This design was run with a modified .lib file in place of the original IHP SG13G2 PDK's. Gate delays, capacitances and power were changed (see the excerpt below), so these are not the results of the original IHP SG13G2. The PDK's .lef, .gds and wire RC files are unchanged.

**config.mk**
```make
export PLATFORM = ihp-sg13g2
export DESIGN_NAME = lcd_char_arbiter
export DESIGN_NICKNAME = d
export VERILOG_FILES = /design/src/rtl/lcd_char_arbiter.sv
export SDC_FILE = /design/constraint.sdc
export NUM_CORES = 1
export LEC_CHECK = 0
export BUFFER_PORTS_ARGS = -buffer_cell sg13g2_buf_4
export CAP_MARGIN = 20
export CORE_ASPECT_RATIO = 0.7
export CORE_MARGIN = 18
export CORE_UTILIZATION = 47
export CTS_BUF_LIST = sg13g2_buf_16
export CTS_CLUSTER_DIAMETER = 100
export DETAILED_ROUTE_END_ITERATION = 16
export GPL_TIMING_DRIVEN = 0
export LIB_FILES = /design/modified/sg13g2_stdcell_typ_1p20V_25C.lib
export PLACE_DENSITY_LB_ADDON = 0.05
export SKIP_LAST_GASP = 1
export SLEW_MARGIN = 20
export SYNTH_ARGS = -nofsm -noshare
export SYNTH_HDL_FRONTEND = slang
export SYNTH_SLANG_ARGS = --single-unit
```
**constraint.sdc**
```tcl
create_clock -name sys_clk -period 1 [get_ports sys_clk]
set_input_delay 0.2 -clock sys_clk [delete_from_list [all_inputs] [get_ports sys_clk]]
set_output_delay 0.2 -clock sys_clk [all_outputs]
set_load 0.02 [all_outputs]
```
**src/rtl/lcd_char_arbiter.sv**
```systemverilog
// lcd_char_arbiter
//   Shares one character-draw engine among NUM_REQ text controllers using
//   round-robin arbitration. The winner's operands are latched, held stable
//   for one cycle, then the engine is started with a one-cycle flag. The
//   winner is acknowledged once the engine reports done.
//
//   Optional engine-done watchdog: define LCD_ARB_TIMEOUT_EN. Without it,
//   timeout_err is tied low and WAIT waits for done indefinitely.
//
// Ports
//   sys_clk, sys_rst_n     clock, asynchronous active-low reset
//   init_done              arbitration enabled only while high
//   req/req_ascii/req_x/req_y/req_size   per-requester request and operands
//   ack                    one-cycle completion pulse to the granted requester
//   busy                   high whenever the arbiter is not idle
//   timeout_err            one-cycle pulse on watchdog expiry
//   show_char_done         engine completion pulse
//   show_char_flag         one-cycle engine start pulse
//   ascii_num/start_x/start_y/en_size    latched operands to the engine
//
// state | meaning
// IDLE  | waiting for init_done and a request; latches the winner
// SETUP | operands settling at the engine
// FLAG  | show_char_flag pulse
// WAIT  | waiting for show_char_done (or watchdog expiry)
// ACK   | ack pulse to the winner, advance round-robin pointer

module lcd_char_arbiter #(
  parameter int NUM_REQ     = 2,
  parameter int TIMEOUT_CYC = 2000000
) (
  input  logic                   sys_clk,
  input  logic                   sys_rst_n,
  input  logic                   init_done,
  input  logic [NUM_REQ-1:0]     req,
  input  logic [7*NUM_REQ-1:0]   req_ascii,
  input  logic [9*NUM_REQ-1:0]   req_x,
  input  logic [9*NUM_REQ-1:0]   req_y,
  input  logic [NUM_REQ-1:0]     req_size,
  output logic [NUM_REQ-1:0]     ack,
  output logic                   busy,
  output logic                   timeout_err,
  input  logic                   show_char_done,
  output logic                   show_char_flag,
  output logic [6:0]             ascii_num,
  output logic [8:0]             start_x,
  output logic [8:0]             start_y,
  output logic                   en_size
);

  localparam int IW = (NUM_REQ > 1) ? $clog2(NUM_REQ) : 1;

  if (NUM_REQ < 2 || NUM_REQ > 8 || TIMEOUT_CYC < 1) begin : g_bad_param
    $error("lcd_char_arbiter: NUM_REQ must be 2..8 and TIMEOUT_CYC >= 1");
  end

  typedef enum logic [2:0] {S_IDLE, S_SETUP, S_FLAG, S_WAIT, S_ACK} state_t;

  state_t        state_q, state_d;
  logic [IW-1:0] ptr_q, ptr_d;
  logic [IW-1:0] grant_q, grant_d;
  logic [6:0]    ascii_q, ascii_d;
  logic [8:0]    x_q, x_d;
  logic [8:0]    y_q, y_d;
  logic          size_q, size_d;

  logic [6:0]    asc_a [NUM_REQ];
  logic [8:0]    x_a   [NUM_REQ];
  logic [8:0]    y_a   [NUM_REQ];

  logic          found;
  logic [IW-1:0] pick;
  logic [IW-1:0] cand;
  int            cand_int;
  logic          wd_expire;

  always_comb begin
    for (int i = 0; i < NUM_REQ; i++) begin
      asc_a[i] = req_ascii[7*i +: 7];
      x_a[i]   = req_x[9*i +: 9];
      y_a[i]   = req_y[9*i +: 9];
    end
  end

  // First set request at or after the pointer, wrapping modulo NUM_REQ.
  always_comb begin
    found    = 1'b0;
    pick     = '0;
    cand     = '0;
    cand_int = 0;
    for (int k = 0; k < NUM_REQ; k++) begin
      cand_int = int'(ptr_q) + k;
      if (cand_int >= NUM_REQ) cand_int = cand_int - NUM_REQ;
      cand = IW'(cand_int);
      if (!found && req[cand]) begin
        found = 1'b1;
        pick  = cand;
      end
    end
  end

`ifdef LCD_ARB_TIMEOUT_EN
  localparam int CW = $clog2(TIMEOUT_CYC + 1);
  logic [CW-1:0] wd_q, wd_d;

  // Cleared in FLAG so the first WAIT cycle counts from zero.
  always_comb begin
    wd_d = wd_q;
    if (state_q == S_FLAG)      wd_d = '0;
    else if (state_q == S_WAIT) wd_d = wd_q + 1'b1;
  end

  always_ff @(posedge sys_clk or negedge sys_rst_n) begin
    if (!sys_rst_n) wd_q <= '0;
    else            wd_q <= wd_d;
  end

  assign wd_expire   = (state_q == S_WAIT) && (wd_q == CW'(TIMEOUT_CYC));
  // done on the expiry cycle wins; an abort suppresses the error too
  assign timeout_err = wd_expire && !show_char_done && init_done;
`else
  assign wd_expire   = 1'b0;
  assign timeout_err = 1'b0;
`endif

  always_comb begin
    state_d        = state_q;
    ptr_d          = ptr_q;
    grant_d        = grant_q;
    ascii_d        = ascii_q;
    x_d            = x_q;
    y_d            = y_q;
    size_d         = size_q;
    ack            = '0;
    show_char_flag = 1'b0;
    if (!init_done) begin
      // Abort: back to IDLE with engine operands cleared, no ack, pointer kept.
      state_d = S_IDLE;
      ascii_d = '0;
      x_d     = '0;
      y_d     = '0;
      size_d  = 1'b0;
    end else begin
      unique case (state_q)
        S_IDLE: begin
          if (found) begin
            grant_d = pick;
            ascii_d = asc_a[pick];
            x_d     = x_a[pick];
            y_d     = y_a[pick];
            size_d  = req_size[pick];
            state_d = S_SETUP;
          end
        end
        S_SETUP: state_d = S_FLAG;
        S_FLAG: begin
          show_char_flag = 1'b1;
          state_d        = S_WAIT;
        end
        S_WAIT: begin
          if (show_char_done || wd_expire) state_d = S_ACK;
        end
        S_ACK: begin
          ack[grant_q] = 1'b1;
          ptr_d        = (grant_q == IW'(NUM_REQ - 1)) ? '0 : grant_q + 1'b1;
          state_d      = S_IDLE;
        end
        default: state_d = S_IDLE;
      endcase
    end
  end

  always_ff @(posedge sys_clk or negedge sys_rst_n) begin
    if (!sys_rst_n) begin
      state_q <= S_IDLE;
      ptr_q   <= '0;
      grant_q <= '0;
      ascii_q <= '0;
      x_q     <= '0;
      y_q     <= '0;
      size_q  <= 1'b0;
    end else begin
      state_q <= state_d;
      ptr_q   <= ptr_d;
      grant_q <= grant_d;
      ascii_q <= ascii_d;
      x_q     <= x_d;
      y_q     <= y_d;
      size_q  <= size_d;
    end
  end

  assign busy      = (state_q != S_IDLE);
  assign ascii_num = ascii_q;
  assign start_x   = x_q;
  assign start_y   = y_q;
  assign en_size   = size_q;

endmodule

```
**ihp-sg13g2_excerpts/config.mk**
```make
# Excerpt of ihp-sg13g2/config.mk
# A value set with ?= is a default, which the design's own settings replace.
export DONT_USE_CELLS += \
sg13g2_lgcp_1 \
sg13g2_sighold \
sg13g2_slgcp_1 \
sg13g2_dfrbp_2
export IO_PLACER_V ?= Metal2
export IO_PLACER_H ?= Metal3
export MIN_ROUTING_LAYER    ?= Metal2
export MAX_ROUTING_LAYER    ?= Metal5
```
**ihp-sg13g2_excerpts/tech.lef**
```lef
# Excerpt of ihp-sg13g2/lef/sg13g2_tech.lef
LAYER Metal1
  TYPE ROUTING ;
  DIRECTION HORIZONTAL ;
  PITCH 0.42 ;
  WIDTH 0.16 ;
END Metal1
LAYER Metal2
  TYPE ROUTING ;
  DIRECTION VERTICAL ;
  PITCH 0.48 ;
  WIDTH 0.20 ;
END Metal2
LAYER Metal3
  TYPE ROUTING ;
  DIRECTION HORIZONTAL ;
  PITCH 0.42 ;
  WIDTH 0.20 ;
END Metal3
LAYER Metal4
  TYPE ROUTING ;
  DIRECTION VERTICAL ;
  PITCH 0.48 ;
  WIDTH 0.20 ;
END Metal4
LAYER Metal5
  TYPE ROUTING ;
  DIRECTION HORIZONTAL ;
  PITCH 0.42 ;
  WIDTH 0.20 ;
END Metal5
# Excerpt of ihp-sg13g2/lef/sg13g2_stdcell.lef
SITE CoreSite
  CLASS CORE ;
  SIZE 0.48 BY 3.78 ;
END CoreSite
```
**ihp-sg13g2_excerpts/setRC.tcl**
```tcl
# Excerpt of ihp-sg13g2/setRC.tcl
# Resistance in kohm and capacitance in pF, per um of wire. Final timing uses extracted values instead.
set_layer_rc -layer Metal2 -resistance 2.53519E-03 -capacitance 1.69121E-04
set_layer_rc -layer Metal3 -resistance 1.54329E-03 -capacitance 1.82832E-04
set_layer_rc -layer Metal4 -resistance 6.31424E-04 -capacitance 1.66454E-04
set_layer_rc -layer Metal5 -resistance 6.84051E-04 -capacitance 8.57431E-05
set_wire_rc -signal -resistance 2.07259E-03 -capacitance 1.73072E-04
set_wire_rc -clock -resistance 2.48603E-03 -capacitance 1.44812E-04
```
**ihp-sg13g2_excerpts/modified/cells.lib**
```liberty
/* modified .lib (not the original values) */
/* An excerpt, not the whole library; the values are the modified ones that the flow read. Cells:
   for some kinds of gate, the type with the most instances after synthesis (run 1). Some cells of
   the worst setup path after synthesis (run 1) are included. Some of that path's arcs have their
   delay table, with only the index points near the path's slews and loads. Where several tables fit
   an arc's edges, the slowest sets its delay; tables that set no delay on this path are left out.
   The other tables are samples, cut to their first index points. Everything else is left out. */
/* /design/modified/sg13g2_stdcell_typ_1p20V_25C.lib (modified) */
library (sg13g2_stdcell_typ_1p20V_25C) {
  delay_model : table_lookup;
  capacitive_load_unit (1,pf);
  leakage_power_unit : "1pW";
  time_unit : "1ns";
  voltage_unit : "1V";
  nom_voltage : 1.2;
  power_lut_template (POWER_7x7ds1) {
    variable_1 : input_transition_time;
    variable_2 : total_output_net_capacitance;
  }
  lu_table_template (TIMING_DELAY_7x7ds1) {
    variable_1 : input_net_transition;
    variable_2 : total_output_net_capacitance;
  }
  power_lut_template (passive_POWER_7x1ds1) {
    variable_1 : input_transition_time;
  }
  cell (sg13g2_a21o_1) {
    area : 12.7008;
    cell_leakage_power : 113.973;
    pin (X) {
      direction : "output";
      function : "((A1*A2)+B1)";
      timing () {
        related_pin : "A2";
        timing_sense : positive_unate;
        timing_type : combinational;
        when : "!B1";
        cell_fall (TIMING_DELAY_7x7ds1) {
          index_1 ("0.0186, 0.0966");
          index_2 ("0.001, 0.0234");
          values ( \
            "0.0784313, 0.128726", \
            "0.102807, 0.153615" \
          );
        }
      }
      internal_power () {
        related_pin : "B1";
        rise_power (POWER_7x7ds1) {
          index_1 ("0.0186, 0.0966, 0.174");
          index_2 ("0.001, 0.0234");
          values ( \
            "0.00466731, 0.00497808", \
            "0.00440143, 0.00466518", \
            "0.00440672, 0.00458237" \
          );
        }
      }
    }
    pin (A1) {
      direction : "input";
      capacitance : 0.00260888;
    }
    pin (A2) {
      direction : "input";
      capacitance : 0.00269505;
    }
    pin (B1) {
      direction : "input";
      capacitance : 0.00252636;
    }
  }
  cell (sg13g2_and2_1) {
    area : 9.072;
    cell_leakage_power : 93.5748;
    pin (X) {
      direction : "output";
      function : "(A*B)";
      timing () {
        related_pin : "A";
        timing_sense : positive_unate;
        timing_type : combinational;
        cell_rise (TIMING_DELAY_7x7ds1) {
          index_1 ("0.0186, 0.0966, 0.174");
          index_2 ("0.001, 0.0234");
          values ( \
            "0.0636456, 0.129679", \
            "0.0945477, 0.161515", \
            "0.114827, 0.182587" \
          );
        }
      }
    }
    pin (A) {
      direction : "input";
      capacitance : 0.00231373;
    }
    pin (B) {
      direction : "input";
      capacitance : 0.00230787;
    }
  }
  cell (sg13g2_buf_8) {
    area : 23.5872;
    cell_leakage_power : 540.298;
    pin (X) {
      direction : "output";
      function : "A";
      timing () {
        related_pin : "A";
        timing_sense : positive_unate;
        timing_type : combinational;
        cell_rise (TIMING_DELAY_7x7ds1) {
          index_1 ("0.0186, 0.0966");
          index_2 ("0.001, 0.1872");
          values ( \
            "0.0469311, 0.108117", \
            "0.0786899, 0.140864" \
          );
        }
      }
    }
    pin (A) {
      direction : "input";
      capacitance : 0.00925104;
    }
  }
  cell (sg13g2_dfrbpq_1) {
    area : 48.9888;
    cell_leakage_power : 387.992;
    pin (Q) {
      direction : "output";
      function : "IQ";
      timing () {
        related_pin : "CLK";
        timing_sense : non_unate;
        timing_type : rising_edge;
        cell_rise (TIMING_DELAY_7x7ds1) {
          index_1 ("0.0186, 0.0966");
          index_2 ("0.001, 0.0234");
          values ( \
            "0.132865, 0.188323", \
            "0.164801, 0.220747" \
          );
        }
      }
    }
    pin (CLK) {
      direction : "input";
      capacitance : 0.0034344;
      internal_power () {
        rise_power (passive_POWER_7x1ds1) {
          index_1 ("0.0186, 0.0966");
          values ( \
            "0.00706995, 0.00682272" \
          );
        }
      }
    }
    pin (D) {
      direction : "input";
      capacitance : 0.00176033;
    }
    pin (RESET_B) {
      direction : "input";
      capacitance : 0.00630746;
    }
    ff (IQ,IQN) {
      clear : "RESET_B'";
      clocked_on : "CLK";
      next_state : "D";
    }
  }
  cell (sg13g2_inv_1) {
    area : 5.4432;
    cell_leakage_power : 52.9227;
    pin (Y) {
      direction : "output";
      function : "!(A)";
    }
    pin (A) {
      direction : "input";
      capacitance : 0.00372769;
    }
  }
  cell (sg13g2_inv_2) {
    area : 7.2576;
    pin (Y) {
      direction : "output";
      function : "!(A)";
      timing () {
        related_pin : "A";
        timing_sense : negative_unate;
        timing_type : combinational;
        cell_fall (TIMING_DELAY_7x7ds1) {
          index_1 ("0.0186, 0.0966, 0.174");
          index_2 ("0.001, 0.0468");
          values ( \
            "0.0138422, 0.0573335", \
            "0.0273745, 0.0937992", \
            "0.0343698, 0.120952" \
          );
        }
      }
    }
    pin (A) {
      direction : "input";
      capacitance : 0.00737734;
    }
  }
  cell (sg13g2_mux2_1) {
    area : 18.144;
    cell_leakage_power : 150.267;
    pin (X) {
      direction : "output";
      function : "(!S*A0)+(S*A1)";
      timing () {
        related_pin : "S";
        timing_sense : negative_unate;
        timing_type : combinational;
        when : "(A0 * !A1)";
        cell_fall (TIMING_DELAY_7x7ds1) {
          index_1 ("0.0186, 0.0966");
          index_2 ("0.001, 0.0234, 0.039");
          values ( \
            "0.101183, 0.149419, 0.175792", \
            "0.125554, 0.173738, 0.2002" \
          );
        }
      }
      internal_power () {
        related_pin : "S";
        rise_power (POWER_7x7ds1) {
          index_1 ("0.0186, 0.0966");
          index_2 ("0.001, 0.0234");
          values ( \
            "0.00880447, 0.00917365", \
            "0.00871587, 0.00906633" \
          );
        }
      }
    }
    pin (A0) {
      direction : "input";
      capacitance : 0.00275274;
    }
    pin (A1) {
      direction : "input";
      capacitance : 0.00285576;
    }
    pin (S) {
      direction : "input";
      capacitance : 0.00499981;
    }
  }
  cell (sg13g2_nand2_1) {
    area : 7.2576;
    cell_leakage_power : 58.4968;
    pin (Y) {
      direction : "output";
      function : "!(A*B)";
      timing () {
        related_pin : "A";
        timing_sense : negative_unate;
        timing_type : combinational;
        cell_rise (TIMING_DELAY_7x7ds1) {
          index_1 ("0.0186, 0.0966, 0.174");
          index_2 ("0.001, 0.0234");
          values ( \
            "0.0147667, 0.0564592", \
            "0.0284086, 0.0841834", \
            "0.0352165, 0.10615" \
          );
        }
      }
    }
    pin (A) {
      direction : "input";
      capacitance : 0.00271277;
    }
    pin (B) {
      direction : "input";
      capacitance : 0.00279943;
    }
  }
  cell (sg13g2_nor2_1) {
    area : 7.2576;
    cell_leakage_power : 46.4372;
    pin (Y) {
      direction : "output";
      function : "!(A+B)";
      timing () {
        related_pin : "A";
        timing_sense : negative_unate;
        timing_type : combinational;
        cell_rise (TIMING_DELAY_7x7ds1) {
          index_1 ("0.0186, 0.0966, 0.174");
          index_2 ("0.001, 0.0234");
          values ( \
            "0.0293635, 0.121042", \
            "0.0459274, 0.142828", \
            "0.0549276, 0.161837" \
          );
        }
      }
    }
    pin (A) {
      direction : "input";
      capacitance : 0.00325353;
    }
    pin (B) {
      direction : "input";
      capacitance : 0.00312339;
    }
  }
  cell (sg13g2_o21ai_1) {
    area : 9.072;
    cell_leakage_power : 50.656;
    pin (Y) {
      direction : "output";
      function : "!((A1+A2)*B1)";
      timing () {
        related_pin : "A1";
        timing_sense : negative_unate;
        timing_type : combinational;
        cell_rise (TIMING_DELAY_7x7ds1) {
          index_1 ("0.0186, 0.0966");
          index_2 ("0.001, 0.0234, 0.039");
          values ( \
            "0.0735256, 0.24599, 0.364082", \
            "0.104883, 0.281635, 0.400039" \
          );
        }
      }
    }
    pin (A1) {
      direction : "input";
      capacitance : 0.003911;
    }
    pin (A2) {
      direction : "input";
      capacitance : 0.0038751;
    }
    pin (B1) {
      direction : "input";
      capacitance : 0.00372317;
    }
  }
  cell (sg13g2_or2_1) {
    area : 9.072;
    cell_leakage_power : 78.1286;
    pin (X) {
      direction : "output";
      function : "(A+B)";
      timing () {
        related_pin : "A";
        timing_sense : positive_unate;
        timing_type : combinational;
        cell_rise (TIMING_DELAY_7x7ds1) {
          index_1 ("0.0186, 0.0966");
          index_2 ("0.001, 0.0234, 0.039");
          values ( \
            "0.059185, 0.128458, 0.174063", \
            "0.0982069, 0.168029, 0.21369" \
          );
        }
      }
    }
    pin (A) {
      direction : "input";
      capacitance : 0.00251812;
    }
    pin (B) {
      direction : "input";
      capacitance : 0.00234306;
    }
  }
  cell (sg13g2_tielo) {
    area : 7.2576;
    cell_leakage_power : 42.229;
    pin (L_LO) {
      direction : "output";
      function : "0";
    }
  }
}
```
Results with the modified .lib:
Use of the excerpt's cells after synthesis (run 1) --
Cells by type:
- dfrbpq_1 | number 31, total area 1518.7 µm²
- and2_1 | number 28, total area 254.0 µm²
- a21o_1 | number 27, total area 342.9 µm²
- mux2_1 | number 26, total area 471.7 µm²
- nor2_1 | number 5, total area 36.3 µm²
- buf_8 | number 4, total area 94.3 µm²
- o21ai_1 | number 3, total area 27.2 µm²
- inv_1 | number 3, total area 16.3 µm²
- or2_1 | number 2, total area 18.1 µm²
- nand2_1 | number 2, total area 14.5 µm²
- inv_2 | number 1, total area 7.3 µm²
- tielo | number 1, total area 7.3 µm²
- types not in the excerpt (12) | number 14, total area 165.1 µm²
- total | number 147, total area 2973.8 µm²

Slew, load and delay along the worst setup path after synthesis (run 1) --
No wires, ideal clock.
Launch: path type input to register, input arrival 0.2000 ns
Arcs:
- inv_2 | pins A -> Y, transitions rise -> fall, input transition 0.0000 ns, output load 0.0038 pF, arc delay 0.0129 ns, output arrival 0.2129 ns
- o21ai_1 | pins A1 -> Y, transitions fall -> rise, input transition 0.0074 ns, output load 0.0042 pF, arc delay 0.0933 ns, output arrival 0.3062 ns
- buf_4 | pins A -> X, transitions rise -> rise, input transition 0.0864 ns, output load 0.0516 pF, arc delay 0.1252 ns, output arrival 0.4314 ns
- buf_8 | pins A -> X, transitions rise -> rise, input transition 0.0578 ns, output load 0.0505 pF, arc delay 0.0793 ns, output arrival 0.5107 ns
- mux2_1 | pins S -> X, transitions rise -> fall, input transition 0.0334 ns, output load 0.0026 pF, arc delay 0.1094 ns, output arrival 0.6201 ns
- a21o_1 | pins A2 -> X, transitions fall -> fall, input transition 0.0247 ns, output load 0.0018 pF, arc delay 0.0821 ns, output arrival 0.7021 ns
End of the path: arrival time 0.7021 ns, data required time 0.9003 ns, path slack 0.1982 ns

Results with the modified .lib:
==> results of run 1 <==
layer usage:
| layer | track usage, % | routed length [µm] | vias up |
|---|---|---|---|
| Metal1 | - | - | 748 |
| Metal2 | 22.8 | 4450 | 655 |
| Metal3 | 11.7 | 3040 | 18 |
| Metal4 | 0 | 81 | 0 |
| Metal5 | 0 | 0 | - |
registers in the layout, indices dropped and copies added, names as in the netlist:
name       count
state_q        3
start_x        9
ascii_num      7
ptr_q          1
grant_q        1
en_size        1
start_y        9
metrics by stage:
step | worst slack, ns | cells | utilization, % | setup TNS [ns]
2_1_floorplan | 0.198 | 147 | - | 0
3_3_place_gp | 0.0797 | 234 | 69.7 | 0
3_5_place_dp | -0.337 | 247 | 71.3 | -5.71
4_1_cts | 0.00234 | 257 | 78.3 | 0
5_1_grt | 0.0273 | 258 | 78.9 | 0
6_report | 0.0810 | 258 | 78.9 | 0
critical path, stage by stage (launching register included):
cell,delay [ns]
sg13g2_dfrbpq_1,0.19
sg13g2_nor2_1,0.07
sg13g2_and3_1,0.11
sg13g2_buf_2,0.07
sg13g2_buf_4,0.10
sg13g2_buf_4,0.08
sg13g2_buf_2,0.10
sg13g2_a21o_1,0.10
cell families (layout without fill, tap and decap cells):
| kind of cell | after synthesis | count (layout) |
|---|---|---|
| and+or+nand+nor | 44 | 44 |
| AOI/OAI and AO/OA | 32 | 32 |
| DFF | 31 | 31 |
| muxes | 26 | 26 |
| buffers and inverters | 13 | 124 |
| other | 1 | 1 |
repair_timing:
action | in CTS | in global routing
endpoints found under the hold margin | 0 | 0
resized for setup | 5 | 6
pin swaps | 0 | 2
setup endpoints to repair | 17 | 17
setup buffers | 0 | 1
power by group:
part,internal (mW),switching (mW)
Combinational,0.329,0.283
Sequential,1.19,0.0507
Clock,0.916,0.482
Total,2.43,0.815
cells in the mapped netlist:
master and n:
sg13g2_or2_1 2, sg13g2_mux2_1 26, sg13g2_buf_2 1, sg13g2_buf_8 4
sg13g2_tielo 1, sg13g2_o21ai_1 3, sg13g2_a21o_1 27, sg13g2_nand3_1 1
sg13g2_dfrbpq_1 31, sg13g2_and3_1 1, sg13g2_a21oi_1 1, sg13g2_nor2_1 5
sg13g2_nor2b_1 1, sg13g2_nor2_2 1, sg13g2_and2_1 28, sg13g2_nand2b_1 1
sg13g2_buf_4 3, sg13g2_inv_2 1, sg13g2_a21oi_2 1, sg13g2_nand2_1 2
sg13g2_inv_1 3, sg13g2_buf_1 1, sg13g2_nor3_2 1, sg13g2_or4_1 1
area by class of cell:
| type | instances | area, µm² |
|---|---|---|
| buffer | 9 | 154 |
| clock buffer | 9 | 408 |
| clock inverter | 1 | 5.44 |
| tie | 1 | 7.26 |
| fill | 251 | 1280 |
| multi-input combinational | 102 | 1270 |
| sequential | 31 | 1520 |
| timing repair buffer | 101 | 1410 |
| inverter | 4 | 23.6 |
cells in the final DEF, fill, tap and decap left out, drive strengths merged:
cell type	Yosys	final
buf	9	119
dfrbpq	31	31
and2	28	28
a21o	27	27
mux2	26	26
nor2	6	6
inv	4	5
o21ai	3	3
nand2	2	2
or2	2	2
a21oi	2	2
nand3	1	1
nor3	1	1
and3	1	1
nand2b	1	1
nor2b	1	1
or4	1	1
tielo	1	1
how the worst max path moves through the flow:
stage	end	slack [ns]	cells after the start
finish	ascii_num[0]$_DFFE_PN0P_	0.08	7
global route	start_y[6]$_DFFE_PN0P_	0.03	7
CTS	ascii_num[0]$_DFFE_PN0P_	0.002	7
detailed placement	ascii_num[0]$_DFFE_PN0P_	-0.34	9
global placement	start_y[3]$_DFFE_PN0P_	0.08	7
floorplan	ascii_num[0]$_DFFE_PN0P_	0.20	6
==> run_results.csv, run 1 <==
group,metric,value,unit
yosys,synthesis.area,2970,µm²
pwr,static-leakage-power,98.1,nW
critical_path,crit_required,1.03,ns
detailed_routing,wl_per_cell,29.3,µm
yosys,synth_top_area_share,51.1,%
yosys,ys_ff_latch,31,
layout,antenna_cells,0,
critical_path,worst_setup_path_end_kind,"flip-flop",
yosys,synth_cell_type_count,24,
detailed_routing,final_wirelength,7.57,mm
layout,final_nets,317,
clocking,cts_max_level,3,
critical_path,timing.critical_path.fanout_max,8,
critical_path,regToRegEndpoint,"ascii_num[0]$_DFFE_PN0P_",
floorplan,starting_density_of_the_core,48.9,%
sta,pins_over_their_fanout_limit,0,
sta,hold_ws,0.253,ns
sta,fin_crit_sh,91.9,%
layout,syn_to_final_growth,61.2,%
floorplan,placement_rows,17,
flow_run,cap_violations,0,
hold_path,launch_instance_of_the_worst_min_delay_path,"ptr_q$_DFFE_PN0P_",
clocking,clk_root_buffer_cell,"sg13g2_buf_16",
yosys,synthesized_area_per_cell,20.2,µm²
critical_path,critPathLaunch,"state_q[0]$_DFFE_PN0P_",
yosys,synth_compound_gate_area_share,13.2,%
yosys,largest_family_of_logic_cells_by_synthesized_area,"multiplexers",
floorplan,pin_count,89,
floorplan,die_area,13400,µm²
sta,timing_worst_slew_pin_value,0.235,ns
clocking,tritoncts_num_sinks,31,
detailed_routing,detail-route-antenna-nets,0,
layout,final_design_area_no_fill,4790,µm²
yosys,synth.top_cells.by_area,"sg13g2_dfrbpq_1 (51%), sg13g2_mux2_1 (16%), sg13g2_a21o_1 (12%)",
critical_path,critical_path_arrival,0.95,ns
sta,slew_headroom,90.6,%
placement,hpwlAfterDp,6.22,mm
clocking,cts_buffer_depth,2,
yosys,yosys_warnings,1,
hold_path,whs_endpoint,"ptr_q$_DFFE_PN0P_",
yosys,yosys.area.top_type,"sg13g2_dfrbpq_1",
yosys,post_synth_mux_area_share,15.9,%
hold_path,holdCritPathClass,"flip-flop to flip-flop",
yosys,synth.net_count,205,
global_routing,grt_antenna_before_repair,0,
placement,postPlaceCellArea,4330,µm²
yosys,synth_seq_area_share,51.1,%
clocking,hold_buffers_post_cts,0,
sta,achievable_freq,1090,MHz
layout,drive_above_1_share,44.2,%
global_routing,first_global_vias,1654,
sta,final.min_clock_period,0.919,ns
outcome,outcome,"complete, no violations",
floorplan,n_tap_cell,0,
critical_path,worst_r2r_path_depth,7,
sta,unrepaired_setup_endpoints_after_global_routing,"false",
pwr,p_total,3.25,mW
clocking,clkLatencyLatePin,0.13,ns
yosys,yosys.area_share.xor_xnor,0,%
floorplan,core_area,6080,µm²
critical_path,worst-setup-path-type,"flip-flop to flip-flop",
global_routing,grt_first_pass_wirelength,11.9,mm
global_routing,largest_net_degree_at_the_start_of_global_routing,9,
sta,fin_skew,0.00202,ns
yosys,synth_cells,147,
global_routing,grt.overflow.total,0,
yosys,synth_simple_gate_area_share,13.6,%
detailed_routing,route.detailed.drc,0,
detailed_routing,detailedRoute.firstPassIterationCount,4,
sta,timing.final.setup_violations,0,
clocking,cts_buffer_count,9,
sta,timing.final.max_slew_violations,0,
placement,port_buffers,87,
clocking,clock_tree_from_tritoncts,"done",
floorplan,die-width,131,µm
pwr,power.density_cell_area,677,nW/µm²
detailed_routing,detailroute.via_count,1421,
detailed_routing,iteration_0_drc_markers,54,
sta,count_of_final_hold_check_violations,0,
clocking,cts.reportedPaths.clkPinSlew,0.02,ns
global_routing,groute.usage.overall,8.24,%
pwr,power.ir.vdd_worst,0.00804,V
placement,gp_congestion,0.537,
hold_path,hold_depth,1,
detailed_routing,route.detailed.vias_per_inst,5.51,
floorplan,die-height,103,µm
critical_path,ff2ff_setup_slack,0.08,ns
critical_path,setup.worst_path.start_class,"flip-flop",
critical_path,reg2reg_from,"state_q[0]$_DFFE_PN0P_",
Note: power is estimated with default switching activity, not from simulation.
==> inputs of run 2 (changes only) <==
--- a/config.mk
+++ b/config.mk
@@ -6,11 +6,11 @@
 export NUM_CORES = 1
 export LEC_CHECK = 0
 export BUFFER_PORTS_ARGS = -buffer_cell sg13g2_buf_4
-export CAP_MARGIN = 20
+export CAP_MARGIN = 10
 export CORE_ASPECT_RATIO = 0.7
 export CORE_MARGIN = 18
-export CORE_UTILIZATION = 47
-export CTS_BUF_LIST = sg13g2_buf_16
+export CORE_UTILIZATION = 49
+export CTS_BUF_LIST = sg13g2_buf_8
 export CTS_CLUSTER_DIAMETER = 100
 export DETAILED_ROUTE_END_ITERATION = 16
 export GPL_TIMING_DRIVEN = 0
Results with the modified .lib:
==> run 2 against run 1 <==
Register-to-register slack about the same. First-iteration DRC count is 44% higher. Sequential power barely moved. Sequential cell count unchanged. Sequential share of layout area up 1.4 points. Utilization is 1.7 points lower. Power is 17% lower. Maximum frequency fell by 1.1%. Largest cell class unchanged.
==> run_results.csv, run 2 (synthesis gave the netlist of run 1 again) <==
group,metric,value,unit
outcome,outcome,"complete, no violations",
critical_path,critPathSlowestCell,"sg13g2_dfrbpq_1",
layout,layout.cells.most_common_list,"sg13g2_buf_4 (92), sg13g2_dfrbpq_1 (31), sg13g2_and2_1 (28)",
sta,unrepaired_setup_endpoints_after_global_routing,"false",
global_routing,groute.usage.overall,7.73,%
critical_path,timing.critical_path.fanout_max,8,
sta,postLayoutSetupSlackWorst,0.0708,ns
sta,fin_crit_sh,92.9,%
clocking,cts_max_level,3,
floorplan,core_area,5950,µm²
layout,final_design_area_no_fill,4590,µm²
sta,achievable_freq,1080,MHz
placement,gp_congestion,0.547,
sta,timing_worst_slew_pin_value,0.234,ns
flow_run,cap_violations,0,
floorplan,die_area,13100,µm²
global_routing,grt_first_pass_wirelength,10.8,mm
clocking,hold_buffers_post_cts,0,
floorplan,die-height,101,µm
sta,timing.final.setup_violations,0,
global_routing,first_global_vias,1599,
floorplan,starting_density_of_the_core,50.0,%
clocking,clk_root_buffer_cell,"sg13g2_buf_8",
placement,hpwlAfterDp,5.97,mm
global_routing,grt.overflow.total,0,
hold_path,holdCritPathClass,"primary input to flip-flop",
placement,postPlaceCellArea,4330,µm²
critical_path,setup.worst_path.start_class,"flip-flop",
sta,pins_over_their_fanout_limit,0,
sta,final.min_clock_period,0.929,ns
sta,hold_ws,0.256,ns
layout,antenna_cells,0,
detailed_routing,wl_per_cell,27.6,µm
clocking,cts_buffer_count,9,
floorplan,pin_count,89,
placement,port_buffers,87,
detailed_routing,detail-route-antenna-nets,0,
critical_path,path_cells,"nor2_1 -> and3_1 -> buf_2 -> buf_2 -> buf_4 -> buf_2 -> a21o_1",
sta,slew_headroom,90.7,%
clocking,tritoncts_num_sinks,31,
critical_path,worst-setup-path-type,"flip-flop to flip-flop",
critical_path,critical-path-max-stage-delay,0.19,ns
layout,drive_above_1_share,44.2,%
pwr,power.density_cell_area,585,nW/µm²
placement,dp_worst_setup_slack,-0.327,ns
pwr,static-leakage-power,100,nW
detailed_routing,final_wirelength,7.11,mm
floorplan,placement_rows,17,
pwr,p_total,2.69,mW
sta,timing.final.max_slew_violations,0,
clocking,cts.reportedPaths.clkPinSlew,0.02,ns
floorplan,die-width,129,µm
detailed_routing,route.detailed.vias_per_inst,5.44,
layout,final_nets,317,
critical_path,crit_required,1.04,ns
detailed_routing,route.detailed.drc,0,
global_routing,largest_net_degree_at_the_start_of_global_routing,9,
sta,fin_skew,0.00246,ns
layout,final_common_cell,"sg13g2_buf_4",
detailed_routing,detailedRoute.firstPassIterationCount,4,
critical_path,critical-path-top-cell-by-count,"sg13g2_buf_2",
clocking,clkLatencyLatePin,0.14,ns
detailed_routing,detailroute.via_count,1403,
critical_path,path_buf_inv,4,
critical_path,critical_path_arrival,0.97,ns
critical_path,worst_setup_path_end_kind,"flip-flop",
pwr,power.ir.vdd_worst,0.00619,V
layout,syn_to_final_growth,54.4,%
sta,count_of_final_hold_check_violations,0,
global_routing,grt_antenna_before_repair,0,
floorplan,n_tap_cell,0,
clocking,cts_buffer_depth,2,
detailed_routing,iteration_0_drc_markers,78,
critical_path,cp_top_family,"buffers and inverters",
clocking,clock_tree_from_tritoncts,"done",
## run 2: changes by cell type in the layout (fill, tap and decap cells not counted)
cell,previous run,this run
sg13g2_buf_2,3,4
sg13g2_buf_4,93,92
sg13g2_buf_8,5,14
sg13g2_buf_16,9,0
## run 2: final cells by class
class                   count  area [µm²]
plain buffers               9         154
clock inverters             1        5.44
fillers                   245        1360
multi-input cells         102        1270
flip-flops and latches     31        1520
repair buffers            101        1400
tie cells                   1        7.26
inverters                   4        23.6
clock buffers               9         212
## run 2: worst paths after layout
path / endpoint / start / cells past startpoint / slack (ns)
max: start_x[3]$_DFFE_PN0P_ / state_q[1]$_DFFE_PN0P_ / 7 / 0.07
min: state_q[2]$_DFFE_PN0P_ / show_char_done / 3 / 0.26
max reg2reg: start_x[3]$_DFFE_PN0P_ / state_q[1]$_DFFE_PN0P_ / 7 / 0.07
min reg2reg: ptr_q$_DFFE_PN0P_ / ptr_q$_DFFE_PN0P_ / 1 / 0.26
max in group asynchronous: start_y[3]$_DFFE_PN0P_ / sys_rst_n / 3 / 0.38
min in group asynchronous: start_y[7]$_DFFE_PN0P_ / sys_rst_n / 2 / 0.34
## run 2: routing by layer
layer	up-vias	GRT usage [%]	wire, µm
Metal1	750	-	-
Metal2	645	19.4	3970
Metal3	8	12.2	3120
Metal4	0	0	26
Metal5	-	0	0
## run 2: report_power, final
group          internal, mW  switching [mW]
clock                 0.464           0.386
combinational         0.328           0.276
sequential             1.18          0.0497
## run 2: tightest hold or removal path, stage by stage
cell	delay, ns
sg13g2_buf_4	0.05
sg13g2_and2_1	0.07
sg13g2_nor2b_1	0.05
## run 2: through the flow
stage / utilization [%] / setup TNS (ns) / cells
floorplan: - / 0 / 147
global placement: 71.2 / 0 / 234
CTS: 76.6 / 0 / 257
global route: 77.1 / 0 / 258
detailed placement: 72.8 / -5.54 / 247
finish: 77.1 / 0 / 258
## run 2: timing repair
item	4_1_cts	5_1_grt
cloned	0	0
setup buffers	0	1
setup endpoints to repair	16	16
pin swaps	0	1
gates resized for setup	5	5
==> inputs of run 3 (changes only) <==
--- a/config.mk
+++ b/config.mk
@@ -8,14 +8,13 @@
 export BUFFER_PORTS_ARGS = -buffer_cell sg13g2_buf_4
 export CAP_MARGIN = 10
 export CORE_ASPECT_RATIO = 0.7
-export CORE_MARGIN = 18
-export CORE_UTILIZATION = 49
+export CORE_UTILIZATION = 45
 export CTS_BUF_LIST = sg13g2_buf_8
 export CTS_CLUSTER_DIAMETER = 100
 export DETAILED_ROUTE_END_ITERATION = 16
 export GPL_TIMING_DRIVEN = 0
 export LIB_FILES = /design/modified/sg13g2_stdcell_typ_1p20V_25C.lib
-export PLACE_DENSITY_LB_ADDON = 0.05
+export PLACE_DENSITY = 0.78
 export SKIP_LAST_GASP = 1
 export SLEW_MARGIN = 20
 export SYNTH_ARGS = -nofsm -noshare
Results with the modified .lib:
==> run 3 against run 2 <==
Non-clock buffer count is 1 lower. Sequential share of layout area is 0.079 points higher. Sequential cell count stayed put. Critical path depth stayed put. Global-route usage is 0.19 points higher. Die area is 4.2% higher. Combinational power hardly changed. Critical path type unchanged. Clock-buffer cell count stayed put. Clock power hardly changed. Register-to-register slack hardly changed.
==> run_results.csv, run 3 (synthesis gave the netlist of run 1 again) <==
group,metric,value,unit
outcome,outcome,"complete, no violations",
hold_path,hold_depth,3,
sta,timing.final.setup_violations,0,
pwr,power.ir.vdd_worst,0.00282,V
floorplan,pin_count,89,
critical_path,worst_setup_path_end_kind,"flip-flop",
clocking,cts.reportedPaths.clkPinSlew,0.02,ns
global_routing,largest_net_degree_at_the_start_of_global_routing,9,
detailed_routing,route.detailed.vias_per_inst,5.51,
global_routing,first_global_vias,1633,
floorplan,core_area,6200,µm²
layout,final_core_utilization,74.0,%
layout,syn_to_final_growth,54.2,%
hold_path,holdCritPathClass,"primary input to flip-flop",
layout,drive_above_1_share,44.7,%
hold_path,launch_instance_of_the_worst_min_delay_path,"show_char_done",
clocking,cts_buffer_depth,2,
clocking,clkLatencyLatePin,0.14,ns
sta,pins_over_their_fanout_limit,0,
sta,slew_headroom,91.1,%
critical_path,worst-setup-path-type,"flip-flop to flip-flop",
detailed_routing,iteration_0_drc_markers,80,
critical_path,reg2reg_from,"state_q[0]$_DFFE_PN0P_",
global_routing,grt_antenna_before_repair,0,
layout,fillCellCount,290,
floorplan,die-height,103,µm
detailed_routing,detailroute.via_count,1416,
clocking,cts_buffer_count,9,
sta,achievable_freq,1070,MHz
clocking,clk_root_buffer_cell,"sg13g2_buf_8",
layout,final_cells,257,
critical_path,regToRegEndpoint,"start_x[4]$_DFFE_PN0P_",
detailed_routing,detail-route-antenna-nets,0,
sta,fin_crit_sh,93.7,%
sta,fin_skew,0.00384,ns
sta,unrepaired_setup_endpoints_after_global_routing,"false",
detailed_routing,final_wirelength,7.35,mm
global_routing,grt_first_pass_wirelength,11.6,mm
detailed_routing,detailedRoute.firstPassIterationCount,4,
layout,layout.cells.most_common_list,"sg13g2_buf_4 (92), sg13g2_dfrbpq_1 (30), sg13g2_and2_1 (28)",
critical_path,worst_r2r_path_depth,7,
sta,timing.final.max_slew_violations,0,
critical_path,crit_required,1.04,ns
critical_path,setup.worst_path.start_class,"flip-flop",
sta,timing_worst_slew_pin_value,0.223,ns
layout,final_nets,316,
hold_path,whs_endpoint,"state_q[2]$_DFFE_PN0P_",
sta,count_of_final_hold_check_violations,0,
floorplan,die-width,132,µm
layout,final_common_cell,"sg13g2_buf_4",
critical_path,critical_path_arrival,0.98,ns
clocking,hold_buffers_post_cts,0,
placement,dpl.cell_count,247,
detailed_routing,route.detailed.drc,0,
clocking,cts_max_level,3,
floorplan,die_area,13600,µm²
placement,gp_congestion,0.558,
clocking,tritoncts_num_sinks,31,
floorplan,n_tap_cell,0,
pwr,static-leakage-power,106,nW
floorplan,starting_density_of_the_core,48.0,%
flow_run,cap_violations,0,
global_routing,grt.overflow.total,0,
detailed_routing,wl_per_cell,28.6,µm
layout,antenna_cells,0,
sta,final.min_clock_period,0.937,ns
clocking,clock_tree_from_tritoncts,"done",
sta,setup_total_negative_slack,0,ns
critical_path,ff2ff_setup_slack,0.06,ns
placement,port_buffers,87,
floorplan,placement_rows,17,
pwr,power.density_cell_area,587,nW/µm²
global_routing,groute.usage.overall,7.92,%
critical_path,timing.critical_path.fanout_max,8,
placement,hpwlAfterDp,6.22,mm
-- run 3: cell count changes in the layout (fill, tap and decap cells not counted) --
cell | before | now
sg13g2_dfrbpq_1 | 31 | 30
sg13g2_dfrbpq_2 | 0 | 1
sg13g2_buf_1 | 9 | 8
-- run 3: worst max path at each step --
stage	slack [ns]	endpoint	start	depth (start not counted)
floorplan	0.20	ascii_num[0]$_DFFE_PN0P_	req[0]	6
global placement	0.08	start_y[8]$_DFFE_PN0P_	req[0]	7
detailed placement	-0.35	start_y[6]$_DFFE_PN0P_	req[0]	9
CTS	0.005	start_x[4]$_DFFE_PN0P_	state_q[1]$_DFFE_PN0P_	7
global route	0.0007	start_x[4]$_DFFE_PN0P_	state_q[0]$_DFFE_PN0P_	7
finish	0.06	start_x[4]$_DFFE_PN0P_	state_q[0]$_DFFE_PN0P_	7
-- run 3: cell type report --
class	instances	area, µm²	share of cell area, %
Sequential cell	31	1520	33.1
Timing Repair Buffer	100	1390	30.4
Multi-Input combinational cell	102	1270	27.7
Clock buffer	9	212	4.63
Buffer	9	154	3.36
Inverter	4	23.6	0.514
Tie cell	1	7.26	0.158
Clock inverter	1	5.44	0.119
-- run 3: metrics by stage --
step	area (µm²)	total power [mW]	worst slack (ns)	hold slack, ns
floorplan	2970	1.54	0.198	0.242
global placement	4240	1.80	0.0842	0.247
detailed placement	4330	1.84	-0.347	0.258
CTS	4570	2.71	0.00541	0.251
global route	4590	2.83	0.000665	0.255
finish	4590	2.69	0.0634	0.255
-- run 3: timing repair --
item / CTS / global route
pin swaps: 0 / 1
endpoints found under the setup margin: 17 / 17
gates resized for setup: 7 / 4
setup buffers: 0 / 0
-- run 3: per-layer routing --
| layer | GRT usage, % | wire [µm] | up-vias |
|---|---|---|---|
| Metal3 | 12.3 | 3180 | 23 |
| Metal4 | 0 | 117 | 0 |
| Metal5 | 0 | 0 | - |
| Metal1 | - | - | 744 |
| Metal2 | 20.5 | 4060 | 649 |
-- run 3: power breakdown --
group / switching (mW) / internal [mW] / total, mW
combinational: 0.279 / 0.327 / 0.606
sequential: 0.0506 / 1.19 / 1.24
clock: 0.385 / 0.464 / 0.849
-- run 3: critical path, cell delays in order (launching register included) --
cell,delay (ns)
sg13g2_dfrbpq_1,0.19
sg13g2_nor2_1,0.07
sg13g2_and3_1,0.11
sg13g2_buf_2,0.07
sg13g2_buf_2,0.10
sg13g2_buf_4,0.10
sg13g2_buf_2,0.11
sg13g2_a21o_1,0.10
